==> src/rtl/ball_motion_ctrl.sv <==
// ball_motion_ctrl
//   Tracks a square sprite in absolute pixel coordinates and renders it,
//   together with an 8-pixel grid, as 3-bit RGB.
//   The ball has two modes, selected once per frame:
//     mode=0 (manual) : the joystick moves the ball, clamped to the screen.
//     mode=1 (bounce) : the ball moves by itself and reflects off all edges.
//   Ports:
//     clk, reset            pixel clock, synchronous active-high reset
//     vsync, display_on     from the VGA timing generator
//     mode                  0 = manual, 1 = bounce
//     up/down/left/right    joystick buttons
//     hpos, vpos            beam position
//     ball_x, ball_y        current top-left corner of the ball
//     hit_h, hit_v          one-cycle edge-hit pulses, left/right and top/bottom
//     rgb                   {b,g,r}, registered, one clock behind hpos/vpos
module ball_motion_ctrl #(
  parameter int H_ACTIVE  = 640,
  parameter int V_ACTIVE  = 480,
  parameter int BALL_SIZE = 8,
  parameter int SPEED     = 2,
  parameter int COORD_W   = 10,
  parameter int START_X   = 320,
  parameter int START_Y   = 240
) (
  input  logic               clk,
  input  logic               reset,
  input  logic               vsync,
  input  logic               display_on,
  input  logic               mode,
  input  logic               up,
  input  logic               down,
  input  logic               left,
  input  logic               right,
  input  logic [COORD_W-1:0] hpos,
  input  logic [COORD_W-1:0] vpos,
  output logic [COORD_W-1:0] ball_x,
  output logic [COORD_W-1:0] ball_y,
  output logic               hit_h,
  output logic               hit_v,
  output logic [2:0]         rgb
);

  // Two spare bits: one for the sign, one so that pos+SPEED cannot overflow.
  localparam int SW = COORD_W + 2;
  localparam logic signed [SW-1:0] XMAX = SW'(H_ACTIVE - BALL_SIZE);
  localparam logic signed [SW-1:0] YMAX = SW'(V_ACTIVE - BALL_SIZE);
  localparam logic signed [SW-1:0] SPD  = SW'(SPEED);
  localparam logic signed [SW-1:0] ZERO = '0;
  localparam logic [COORD_W:0]     BSZ  = (COORD_W+1)'(BALL_SIZE);

  typedef struct packed {
    logic [COORD_W-1:0] pos;
    logic               neg;  // velocity direction: 1 = -SPEED, 0 = +SPEED
    logic               hit;
  } axis_res_t;

  // One axis of the per-frame update. dec/inc are the joystick buttons
  // that move toward 0 / toward the maximum.
  function automatic axis_res_t step_axis(
    input logic [COORD_W-1:0]  pos,
    input logic                neg,
    input logic                bounce,
    input logic                dec,
    input logic                inc,
    input logic signed [SW-1:0] maxv
  );
    axis_res_t r;
    logic signed [SW-1:0] d;
    logic signed [SW-1:0] n;
    r.pos = pos;
    r.neg = neg;
    r.hit = 1'b0;
    if (bounce)            d = neg ? -SPD : SPD;
    else if (dec && !inc)  d = -SPD;
    else if (inc && !dec)  d = SPD;
    else                   d = ZERO;
    n = $signed({2'b00, pos}) + d;
    if (bounce) begin
      if (n <= ZERO) begin
        r.pos = '0;
        r.neg = 1'b0;
        r.hit = 1'b1;
      end else if (n >= maxv) begin
        r.pos = maxv[COORD_W-1:0];
        r.neg = 1'b1;
        r.hit = 1'b1;
      end else begin
        r.pos = n[COORD_W-1:0];
      end
    end else begin
      if (n < ZERO) begin
        r.pos = '0;
        r.hit = 1'b1;
      end else if (n > maxv) begin
        r.pos = maxv[COORD_W-1:0];
        r.hit = 1'b1;
      end else begin
        r.pos = n[COORD_W-1:0];
        // Landing exactly on an edge while pushing still counts as a hit.
        r.hit = (d != ZERO) && ((n == ZERO) || (n == maxv));
      end
    end
    return r;
  endfunction

  logic               r_vsync_q, tick_q;
  logic [COORD_W-1:0] x_q, y_q;
  logic               vx_neg_q, vy_neg_q;
  logic               hit_h_q, hit_v_q;
  logic [2:0]         rgb_q, rgb_d;
  axis_res_t          x_d, y_d;
  logic [COORD_W-1:0] hdiff, vdiff;
  logic               ball_pix, grid;

  always_comb begin
    x_d = step_axis(x_q, vx_neg_q, mode, left, right, XMAX);
    y_d = step_axis(y_q, vy_neg_q, mode, up, down, YMAX);
  end

  // Wrap-around subtraction: a beam left of / above the ball gives a huge
  // difference and so falls outside the sprite without a second compare.
  always_comb begin
    hdiff    = hpos - x_q;
    vdiff    = vpos - y_q;
    ball_pix = ({1'b0, hdiff} < BSZ) && ({1'b0, vdiff} < BSZ);
    grid     = (hpos[2:0] == 3'd0) && (vpos[2:0] == 3'd0);
    rgb_d    = 3'b000;
    if (display_on) begin
      if (ball_pix)  rgb_d = 3'b111;
      else if (grid) rgb_d = 3'b010;
    end
  end

  always_ff @(posedge clk) begin
    if (reset) begin
      // vsync history starts high so a vsync held through reset is not a rise.
      r_vsync_q <= 1'b1;
      tick_q    <= 1'b0;
      x_q       <= COORD_W'(START_X);
      y_q       <= COORD_W'(START_Y);
      vx_neg_q  <= 1'b0;
      vy_neg_q  <= 1'b0;
      hit_h_q   <= 1'b0;
      hit_v_q   <= 1'b0;
      rgb_q     <= 3'b000;
    end else begin
      r_vsync_q <= vsync;
      tick_q    <= !r_vsync_q && vsync;
      hit_h_q   <= 1'b0;
      hit_v_q   <= 1'b0;
      if (tick_q) begin
        x_q      <= x_d.pos;
        y_q      <= y_d.pos;
        vx_neg_q <= x_d.neg;
        vy_neg_q <= y_d.neg;
        hit_h_q  <= x_d.hit;
        hit_v_q  <= y_d.hit;
      end
      rgb_q <= rgb_d;
    end
  end

  assign ball_x = x_q;
  assign ball_y = y_q;
  assign hit_h  = hit_h_q;
  assign hit_v  = hit_v_q;
  assign rgb    = rgb_q;

endmodule
==> config.mk <==
export PLATFORM = asap7
export DESIGN_NAME = ball_motion_ctrl
export DESIGN_NICKNAME = d
export VERILOG_FILES = /design/src/rtl/ball_motion_ctrl.sv
export SDC_FILE = /design/constraint.sdc
export NUM_CORES = 1
export LEC_CHECK = 0
export CAP_MARGIN = 20
export CORE_MARGIN = 1
export CORE_UTILIZATION = 33
export CORNER = TC
export DETAILED_ROUTE_END_ITERATION = 12
export DONT_BUFFER_PORTS = 1
export GPL_TIMING_DRIVEN = 0
export SETUP_SLACK_MARGIN = 5.0
export SYNTH_ARGS = -nofsm -noshare
export SYNTH_HDL_FRONTEND = slang
export SYNTH_SLANG_ARGS = --single-unit
==> constraint.sdc <==
# times in ps, capacitances in fF
create_clock -name clk -period 643 [get_ports clk]
set_input_delay 32.15 -clock clk [delete_from_list [all_inputs] [get_ports clk]]
set_output_delay 32.15 -clock clk [all_outputs]
set_load 5 [all_outputs]
# ---- After elaboration in Yosys (flattened, before gate mapping)
# Cells that the tools add are included.
dict set report totals {
  ff_bits 29
  inputBits 29
  out_inout_bits 25
  word_cells 83
}
dict set report classes {
  n_addsub 4
  n_lt_le_gt_ge 10
  n_eq_ne 2
  muxes 28
  n_bitwise 2
  reduce_logical 28
}
# operator n
set op_table {}
lappend op_table {{$mux W12} 8}
lappend op_table {{$mux W10} 8}
lappend op_table {{$add A11 B12 Y12} 2}
lappend op_table {{$le A12 B1 Y1 const B} 2}
lappend op_table {{$logic_not A12 Y1} 2}
lappend op_table {{$lt A12 B1 Y1 const B} 2}
lappend op_table {{$reduce_bool A12 Y1} 2}
lappend op_table {{$lt A10 B4 Y1 const B} 2}
lappend op_table {{$sub A10 B10 Y10} 2}
lappend op_table {{$eq A12 B10 Y1 const B} 1}
lappend op_table {{$eq A12 B11 Y1 const B} 1}
lappend op_table {{$ge A12 B10 Y1 const B} 1}
lappend op_table {{$ge A12 B11 Y1 const B} 1}
lappend op_table {{$gt A12 B10 Y1 const B} 1}
lappend op_table {{$gt A12 B11 Y1 const B} 1}
lappend op_table {{$mux W2} 5}
lappend op_table {{$logic_and A1 B1 Y1} 9}
lappend op_table {{$logic_not A3 Y1} 2}
lappend op_table {{$mux W1} 6}
lappend op_table {{$reduce_and A3 Y1} 2}
lappend op_table {{$logic_not A1 Y1} 5}
lappend op_table {{$reduce_bool A2 Y1} 2}
lappend op_table {{$reduce_or A2 Y1} 2}
lappend op_table {{$mux W3} 1}
lappend op_table {{other kinds (2)} 4}

# ---- Longest topological paths before layout
# Gate-level depths: netlist of the first run.
dict set report logic_depth {
  word_depth 12
  mapped_depth 16
  ltp_nobuf 15
}

# ---- Worst setup path before layout of the first run
# Ideal clock, no wire load.
dict set report synth_path {
  path_type {register -> register}
  from {reg vx_neg_q}
  to {reg x_q[4] (netlist: ball_x[4])}
  setup_ps 20.2
  t_arrival_ps 487.7
  required_time_ps 622.8
  slack_ps 135.1
  stages_incl_launch_ff 16
  path_buffers 1
  synth_period_minus_slack_ps 507.9
  cell_sequence {DFFHQNx1 INVx1 NAND2x1 NAND2x2 BUFx12f FAx1 AND3x1 AND3x1 AND3x1 AO21x1 XNOR2x2 OR4x1 AO31x2 AND3x1 OAI21x1 OA211x2}
}
dict set report synth_between {
  elab_chain_len 7
  elab_cells_between_ends 12
  classes_between {1 x add/sub; 4 x order compare; 7 x mux}
}
# element line
set synth_lines {}
lappend synth_lines {{start, declared} 108} ;# logic vx_neg_q, vy_neg_q;
lappend synth_lines {{start signal, assigned} 154} ;# vx_neg_q <= x_d.neg;
lappend synth_lines {{$mux W12 * (2 in series)} 73} ;# if (bounce) d = neg ? -SPD : SPD;
lappend synth_lines {{$add A11 B12 Y12 *} 77} ;# n = $signed({2'b00, pos}) + d;
lappend synth_lines {{$gt A12 B11 Y1 or $ge A12 B11 Y1 (tied branches)} {94, 83}}
lappend synth_lines {{$mux W10, on equally long branches} {94, 83}}
lappend synth_lines {{$mux W10 or $mux W12 (tied branches)} {91, 79}}
lappend synth_lines {{$mux W10 *} 78} ;# if (bounce) begin
lappend synth_lines {{end signal, assigned} 139} ;# x_q <= COORD_W'(START_X);
lappend synth_lines {{end signal, assigned} 152} ;# x_q <= x_d.pos;
lappend synth_lines {{end, declared} 107} ;# logic [COORD_W-1:0] x_q, y_q;
# Mark *: on every way between the ends. The rest lies on a longest branch, timed or not.
# A chain may end at the register's enable or synchronous reset.

# ---- Worst setup path after layout of the first run
dict set report layout_path {
  from {reg vx_neg_q}
  to {reg x_q[7] (netlist: ball_x[7])}
}
# Same word-level chain as after synthesis.

==> impl_metrics.csv, run 1 <==
group,metric,value,unit
timing,whs,0.928,ps
logic_synthesis,yosysUniqueCellTypes,46,
logic_synthesis,syn_area,45.9,um^2
cells_and_area,num-fill-cells,679,
placement,dp_hpwl,877,um
clocking,htreeDepth,1,
clocking,post-cts-setup-buffer-count,0,
setup_path,r2r_slack,77,ps
clocking,cts_sinks,25,
setup_path,crit_required,694,ps
setup_path,rr_endpoint,"ball_x[7]",
logic_synthesis,yosys.area.top_type,"DFFHQNx1",
setup_path,crit_top_cell,"AND3x1",
placement,post-place-cells,469,
logic_synthesis,yosysTopAreaCellShare,15.9,%
clocking,tritoncts,"built",
floorplan,die_h,13.8,um
clocking,cts_buffer_depth,2,
grt,grt_max_degree,14,
drt,viasPerCell,7.53,
cells_and_area,areaGrowthSynthToFinish,7.44,%
timing,slew_headroom,65.9,%
setup_path,path_cells,"INVx1 > NAND2x1 > NAND2x2 > BUFx12f > FAx1 > AND3x1 > AND3x1 > AND3x1 > AO21x1 > XNOR2x2 > OR4x1 > AO31x2 > OAI21x1 > AOI21x1 > AO32x1",
floorplan,dieWidth,13.8,um
drt,postRouteAntennaNets,0,
logic_synthesis,async_flop_share,0,%
timing,finalSetupTns,0,ps
placement,gp_congestion,0.592,
setup_path,crit_fanout,10,
timing,fin_skew,2.96,ps
clocking,cts_resized,0,
timing,setup_violations,0,
pwr,irDropWorstVdd,1100,uV
setup_path,arrival,617,ps
timing,finalWorstSetupSlack,77.4,ps
logic_synthesis,seq_area_frac_synth,15.9,%
cells_and_area,finalNetCount,430,
grt,grt_usage,6.80,%
logic_synthesis,syn-instance-count,381,
flow_run,drv_cap,0,
logic_synthesis,yosys_warnings,1,
drt,drtIter0Drc,117,
grt,grt_pass1_vias,3222,
drt,firstDrtPassIters,4,
placement,pre_cts_slack,91.7,ps
drt,wirelength,1090,um
drt,drc,0,
floorplan,row_count,43,
drt,num_vias,3606,
cells_and_area,instances_no_fill,479,
setup_path,crit_type,"reg2reg",
pwr,power_density,2050,mW/mm^2
worst_hold_path,min_path_cells,2,
worst_hold_path,hold_class,"in2reg",
grt,overflow,0,
setup_path,cp-start-kind,"flip-flop",
timing,tightest_slew,109,ps
cells_and_area,largest_reg_flops,9,
cells_and_area,final_area,49.3,um^2
setup_path,critPathMaxStageDelay,57,ps
logic_synthesis,synth.area.top_cells,"DFFHQNx1 (16%), XNOR2x2 (9.4%), AND3x1 (4.6%)",
timing,hold_viol_final,0,
setup_path,r2r_cells,15,
timing,slew_violations,0,
logic_synthesis,ys.flop_type,"DFFHQNx1",
logic_synthesis,avgSynthCellArea,0.120,um^2
timing,rsz0062_at_grt,"no",
logic_synthesis,ys_ff_latch,25,
floorplan,core_area,136,um^2
floorplan,io_pins,54,
clocking,cts_made_buffers,3,
run_status,outcome,"finished clean",
timing,fin_crit_sh,88.0,%
drt,wire_per_inst,2.28,um
setup_path,endpoint,"ball_x[7]",
pwr,power.leakage,46.5,nW
grt,grt_first_pass_wirelength,1690,um
placement,postPlaceCellArea,48.4,um^2
clocking,root_buffer,"BUFx4",
cells_and_area,diodes,0,
setup_path,crit_start,"vx_neg_q",
clocking,path_clk_slew,25,ps
setup_path,r2r_start,"vx_neg_q",
placement,port_buffers,0,
setup_path,end_kind,"flip-flop",
cells_and_area,layout-drive-gt1-share,35.9,%
timing,clock.fmax,1770,MHz
timing,fin_crit,566,ps
clocking,clk_latency,53,ps
setup_path,slowest_stage,"DFFHQNx1",
floorplan,start_util,33.7,%
floorplan,dieArea,190,um^2
[how the worst min path moves through the flow]
stage                           end  start
final                     r_vsync_q  vsync
after global routing      r_vsync_q  vsync
after CTS                 r_vsync_q  vsync
after detailed placement     tick_q  vsync
after global placement       tick_q  vsync
after floorplan              tick_q  vsync
[cell families (layout without fill, tap and decap cells)]
kind of cell    after synthesis  after routing  synth area share, %
compound gates               83             83                 22.4
buf+inv                      72             82                 10.2
xor+xnor                     39             39                 13.8
fa+ha+maj                    22             22                 7.44
other cells                   1              3               0.0954
simple gates                139            139                 30.2
flops                        25             25                 15.9
[through the flow]
stage               util, %  power [mW]
floorplan                 -      0.0766
global placement       35.6      0.0791
detailed placement     35.6      0.0792
CTS                    36.2       0.101
global route           36.2       0.104
finish                 36.2       0.101
[Yosys cell counts, types with 10 or more instances]
master and n:
BUFx2 10, AND2x2 13, DFFHQNx1 25, AND4x1 13, MAJx2 14, OA21x2 10, INVx1 41, OR3x1 13
XNOR2x2 27, OR4x1 14, AO21x1 19, NOR2x1 13, AND3x1 24, NAND2x1 15, OAI21x1 11
[layout by cell type (no fill, tap or decap), types with 8 or more instances in the layout]
cell      count
AND4x1       13
OA21x2       10
NAND2x1      15
MAJx2        14
XNOR2x2      27
AND3x1       24
INVx1        41
AO32x1        9
NOR2x1       13
BUFx2        17
AO21x1       19
AND2x2       13
DFFHQNx1     25
OR3x1        13
AOI21x1       9
OR4x1        14
XOR2x2        8
OAI21x1      11
[cell type report]
cell class                 count  area [um^2]  area share (%)
clock buffer                   4        0.379           0.769
timing repair buffer           6        0.437           0.888
tap                           86         2.51            5.09
multi-input combinational    283         33.8            68.7
buffer                        24         2.45            4.97
sequential                    25         7.29            14.8
inverter                      48         2.23            4.53
tie                            3        0.131           0.266
[report_power, final]
group / leakage (nW) / switching [mW] / internal [mW]
clock network: 0.426 / 0.0132 / 0.0100
registers: 5.45 / 0.000657 / 0.0466
logic: 40.6 / 0.0155 / 0.0151
[layer usage]
layer,GRT usage [%],routed length (um),up-vias
M2,15.9,432,1967
M4,2.55,120,27
M7,0,0,-
M3,13.6,513,254
M6,0,0,0
M5,0.800,24,0
M1,-,-,1358
[worst max-delay path: cells and delay by family, from the launching register on]
kind                     cells  cell delay, ps
AND/OR/NAND/NOR              6             216
AO/OA/AOI/OAI                5             139
flip-flops                   1              57
adder cells (fa/ha/maj)      1              57
XOR/XNOR                     1              45
buffers and inverters        2              41
[repair_timing]
item / CTS / global route
hold endpoints to repair: 6 / 0
setup endpoints to repair: 0 / 0
hold buffers: 6 / 0
Power figures use the tool's default switching activity.
==> run 2: changes to the inputs <==
--- a/config.mk
+++ b/config.mk
@@ -6,7 +6,7 @@
 export NUM_CORES = 1
 export LEC_CHECK = 0
 export CAP_MARGIN = 20
-export CORE_MARGIN = 1
+export CORE_MARGIN = 2
 export CORE_UTILIZATION = 33
 export CORNER = TC
 export DETAILED_ROUTE_END_ITERATION = 12
==> run 2 against run 1 <==
Against the previous run: die area grew 31%; highest routed layer unchanged; sequential cell count stayed put; power rose by 0.59%.
==> impl_metrics.csv, run 2 (synthesis results as in run 1) <==
group,metric,value,unit
placement,port_buffers,0,
setup_path,crit_required,695,ps
clocking,cts_sinks,25,
timing,fin_crit_sh,87.3,%
timing,setup_violations,0,
timing,slew_headroom,66.0,%
cells_and_area,layout.cells.most_common_list,"INVx1 (41), XNOR2x2 (27), DFFHQNx1 (25)",
cells_and_area,seq_area,7.29,um^2
setup_path,crit_type,"reg2reg",
floorplan,row_count,43,
drt,wl_m2,432,um
run_status,outcome,"finished clean",
floorplan,dieWidth,15.8,um
timing,tightest_slew,109,ps
clocking,path_clk_slew,26,ps
setup_path,r2r_start,"vx_neg_q",
timing,finalSetupTns,0,ps
drt,num_vias,3567,
setup_path,crit_fanout,10,
grt,grt_pass1_vias,3175,
drt,drc,0,
pwr,power_density,2060,mW/mm^2
cells_and_area,diodes,0,
setup_path,r2r_slack,82,ps
clocking,cts_resized,0,
clocking,cts_made_buffers,3,
drt,wire_per_inst,2.36,um
floorplan,core_area,136,um^2
timing,slew_violations,0,
clocking,root_buffer,"BUFx4",
drt,drtIter0Drc,126,
worst_hold_path,hold_class,"in2reg",
pwr,finalPower,0.102,mW
cells_and_area,largest_reg_flops,9,
placement,pre_cts_slack,93.8,ps
clocking,tritoncts,"built",
clocking,cts_buffer_depth,2,
timing,fin_crit,561,ps
floorplan,die_h,15.8,um
cells_and_area,multiInputGateArea,33.8,um^2
grt,overflow,0,
worst_hold_path,holdCritStartpoint,"reset",
placement,dp_hpwl,926,um
pwr,power.leakage,46.6,nW
drt,dr_wl_m4,141,um
cells_and_area,areaGrowthSynthToFinish,7.60,%
setup_path,rr_endpoint,"ball_x[7]",
timing,finalWorstSetupSlack,81.7,ps
cells_and_area,final_common_cell,"INVx1",
setup_path,arrival,613,ps
cells_and_area,finalNetCount,431,
timing,rsz0062_at_grt,"no",
timing,fin_skew,2.72,ps
drt,postRouteAntennaNets,0,
clocking,clk_latency,54,ps
drt,m3RoutedLength,526,um
setup_path,crit_start,"vx_neg_q",
setup_path,endpoint,"ball_x[7]",
cells_and_area,num-fill-cells,658,
pwr,irDropWorstVdd,819,uV
clocking,post-cts-setup-buffer-count,0,
flow_run,drv_cap,0,
grt,grt_max_degree,14,
drt,viasPerCell,7.43,
timing,clock.fmax,1780,MHz
floorplan,dieArea,249,um^2
setup_path,end_kind,"flip-flop",
drt,firstDrtPassIters,4,
clocking,htreeDepth,1,
placement,gp_congestion,0.592,
grt,grt_usage,5.34,%
floorplan,start_util,33.7,%
grt,grt_first_pass_wirelength,1710,um
floorplan,io_pins,54,
cells_and_area,layout-drive-gt1-share,36.0,%
timing,hold_viol_final,0,
clocking,cts_hold_buffers,7,
setup_path,r2r_cells,15,
drt,wirelength,1140,um
setup_path,cp-start-kind,"flip-flop",
run 2: cell count changes in the layout (fill, tap and decap cells not counted), sizes merged:
cell	delta
BUF	+1
run 2: stage by stage:
| step | cells | hold WS [ps] | util [%] | cell area (um^2) |
|---|---|---|---|---|
| after global placement | 469 | 35.4 | 35.6 | 48.4 |
| after global routing | 480 | 2.41 | 36.3 | 49.3 |
| final | 480 | 3.74 | 36.3 | 49.3 |
| after floorplan | 383 | 34.7 | - | 45.9 |
| after CTS | 480 | 3.52 | 36.3 | 49.3 |
| after detailed placement | 469 | 35.4 | 35.6 | 48.4 |
run 2: worst max-delay path, cell delays in order, from the launching register on:
cell	delay, ps
DFFHQNx1	57
INVx1	16
NAND2x1	44
NAND2x2	23
BUFx12f	25
FAx1	56
AND3x1	39
AND3x1	36
AND3x1	27
AO21x1	21
XNOR2x2	45
OR4x1	46
AO31x2	38
OAI21x1	26
AOI21x1	19
AO32x1	35
run 2: how the worst min path moves through the flow:
| stage | to | slack, ps | depth (start not counted) |
|---|---|---|---|
| floorplan | tick_q | 35 | 1 |
| global placement | tick_q | 35 | 1 |
| detailed placement | tick_q | 35 | 1 |
| CTS | rgb[0] | 4 | 2 |
| global route | rgb[0] | 2 | 2 |
| finish | ball_y[3] | 4 | 2 |
run 2: power by group:
part           switching (mW)  internal, mW
combinational          0.0156        0.0152
sequential           0.000657        0.0465
clock                  0.0137        0.0101
total                  0.0299        0.0718
run 2: layout make-up:
| class | count | share of cell area (%) |
|---|---|---|
| Sequential cell | 25 | 14.8 |
| Timing Repair Buffer | 7 | 1.03 |
| Tap cell | 86 | 5.08 |
| Multi-Input combinational cell | 283 | 68.6 |
| Tie cell | 3 | 0.266 |
| Inverter | 48 | 4.52 |
| Buffer | 24 | 4.96 |
| Clock buffer | 4 | 0.768 |
run 2: routing by layer:
metal | up-vias | global-route usage [%] | share of wire, %
M7 | - | 0 | 0
M6 | 0 | 0 | 0
M5 | 0 | 1.00 | 3.0
M4 | 31 | 2.49 | 12
M3 | 248 | 10.6 | 46
M2 | 1927 | 11.9 | 38
M1 | 1361 | - | -
==> run 3: changes to the inputs <==
==> constraint.sdc (replaced) <==
# times in ps, capacitances in fF
create_clock -name clk -period 643 [get_ports clk]
set_input_delay 64.3 -clock clk [delete_from_list [all_inputs] [get_ports clk]]
set_output_delay 64.3 -clock clk [all_outputs]
set_load 5 [all_outputs]
==> run 3 against run 2 <==
Against the previous run: non-clock buffer count shrank 7; cell count shrank 1.5%; core utilization shrank 0.38 points; sequential power is essentially flat; wire length shrank 1.6%; cell area shrank 1.0%; critical path depth is the same; sequential cell count is the same; clock skew is essentially flat; register-to-register slack gained 3 ps; worst hold slack gained 2.1 ps; setup slack gained 3.0 ps; critical path type unchanged; largest power group unchanged; highest routed layer unchanged.
==> impl_metrics.csv, run 3 (synthesis results as in run 1) <==
group,metric,value,unit
cells_and_area,diodes,0,
grt,grt_usage,5.30,%
flow_run,drv_cap,0,
timing,slew_violations,0,
timing,fin_skew,2.69,ps
setup_path,r2r_cells,15,
clocking,cts_sinks,25,
worst_hold_path,hold_class,"in2reg",
setup_path,cp-start-kind,"flip-flop",
drt,m3RoutedLength,524,um
floorplan,dieWidth,15.8,um
drt,dr_wl_m4,145,um
setup_path,crit_top_cell,"AND3x1",
drt,dr.max_layer_used,"M5",
pwr,irDropWorstVdd,806,uV
cells_and_area,num-fill-cells,653,
cells_and_area,final_common_cell,"INVx1",
cells_and_area,largest_reg_flops,9,
pwr,p_int,0.0714,mW
run_status,outcome,"finished clean",
pwr,p_switching,0.0295,mW
cells_and_area,layout.cells.most_common_list,"INVx1 (41), XNOR2x2 (27), DFFHQNx1 (25)",
timing,hold_viol_final,0,
setup_path,critPathMaxStageDelay,57,ps
worst_hold_path,min_path_cells,1,
grt,grt_max_degree,14,
drt,firstDrtPassIters,4,
clocking,post-cts-setup-buffer-count,0,
clocking,clk_latency,54,ps
floorplan,start_util,33.7,%
cells_and_area,finalNetCount,424,
setup_path,crit_type,"reg2reg",
drt,wl_m2,414,um
timing,finalSetupTns,0,ps
floorplan,io_pins,54,
pwr,p_clk_share,23.3,%
pwr,comb_power_share,29.9,%
setup_path,end_kind,"flip-flop",
setup_path,crit_required,694,ps
drt,wirelength,1120,um
timing,slew_headroom,66.1,%
timing,fin_crit_sh,86.8,%
grt,grt_first_pass_wirelength,1690,um
pwr,swShare,29.2,%
placement,dp_hpwl,926,um
drt,postRouteAntennaNets,0,
clocking,htreeDepth,1,
setup_path,path_cells,"INVx1 > NAND2x1 > NAND2x2 > BUFx12f > FAx1 > AND3x1 > AND3x1 > AND3x1 > AO21x1 > XNOR2x2 > OR4x1 > AO31x2 > OAI21x1 > AOI21x1 > AO32x1",
floorplan,die_h,15.8,um
timing,setup_violations,0,
drt,viasPerCell,7.46,
clocking,cts_resized,0,
floorplan,row_count,43,
setup_path,arrival,610,ps
clocking,cts_hold_buffers,0,
floorplan,core_area,136,um^2
pwr,p_seq_share,46.8,%
timing,tightest_slew,109,ps
drt,wire_per_inst,2.36,um
drt,num_vias,3528,
drt,drc,0,
cells_and_area,final_area,48.8,um^2
clocking,cts_buffer_depth,2,
timing,rsz0062_at_grt,"no",
placement,port_buffers,0,
setup_path,crit_fanout,10,
clocking,root_buffer,"BUFx4",
timing,fin_crit,558,ps
pwr,power_density,2070,mW/mm^2
cells_and_area,areaGrowthSynthToFinish,6.49,%
drt,drtIter0Drc,130,
clocking,path_clk_slew,26,ps
clocking,tritoncts,"built",
floorplan,dieArea,249,um^2
placement,postPlaceCellArea,48.4,um^2
cells_and_area,layout-drive-gt1-share,34.9,%
cells_and_area,final_util,35.9,%
grt,overflow,0,
setup_path,slowest_stage,"DFFHQNx1",
clocking,cts_made_buffers,3,
timing,whs,5.81,ps
pwr,power.leakage,45.9,nW
placement,gp_congestion,0.592,
grt,grt_pass1_vias,3150,
pwr,finalPower,0.101,mW
timing,clock.fmax,1790,MHz
==> run 3: through the flow <==
step | setup slack [ps] | cells
3_5_place_dp | 92.4 | 469
2_1_floorplan | 122 | 383
4_1_cts | 88.5 | 473
6_report | 84.6 | 473
5_1_grt | 69.7 | 473
3_3_place_gp | 91.4 | 469
==> run 3: final cells by class <==
cell class | instances | area (um^2) | share of cell area, %
sequential | 25 | 7.29 | 14.9
clock buffer | 4 | 0.379 | 0.776
inverter | 48 | 2.23 | 4.57
tap | 86 | 2.51 | 5.14
tie | 3 | 0.131 | 0.269
multi-input combinational | 283 | 33.8 | 69.3
buffer | 24 | 2.45 | 5.02
==> run 3: path summary, 6_finish.rpt <==
| check | start | to | slack, ps |
|---|---|---|---|
| worst max register to register | vx_neg_q | ball_x[7] | 85 |
| worst min register to register | r_vsync_q | tick_q | 48 |
| worst min-delay path | vsync | tick_q | 6 |
| worst max-delay path | vx_neg_q | ball_x[7] | 85 |
==> run 3: per-layer routing <==
metal  track usage (%)  up-vias
M7                   0        -
M6                   0        0
M5                1.00        0
M4                2.67       29
M3                10.5      255
M2                11.6     1897
M1                   -     1347
==> run 3: worst max-delay path: cells and delay by family (launching register included) <==
family | cells | cell delay, ps
buf+inv | 2 | 40
fa+ha+maj | 1 | 56
flops | 1 | 57
xor+xnor | 1 | 45
compound gates | 5 | 137
simple gates | 6 | 213
==> run 3: power by group through the flow <==
| stage | Combinational [mW] | Clock [mW] | Sequential [mW] |
|---|---|---|---|
| global route | 0.0314 | 0.0256 | 0.0472 |
| floorplan | 0.0275 | 0 | 0.0491 |
| CTS | 0.0301 | 0.0242 | 0.0472 |
| global placement | 0.0300 | 0 | 0.0492 |
| detailed placement | 0.0301 | 0 | 0.0492 |
| finish | 0.0302 | 0.0235 | 0.0472 |
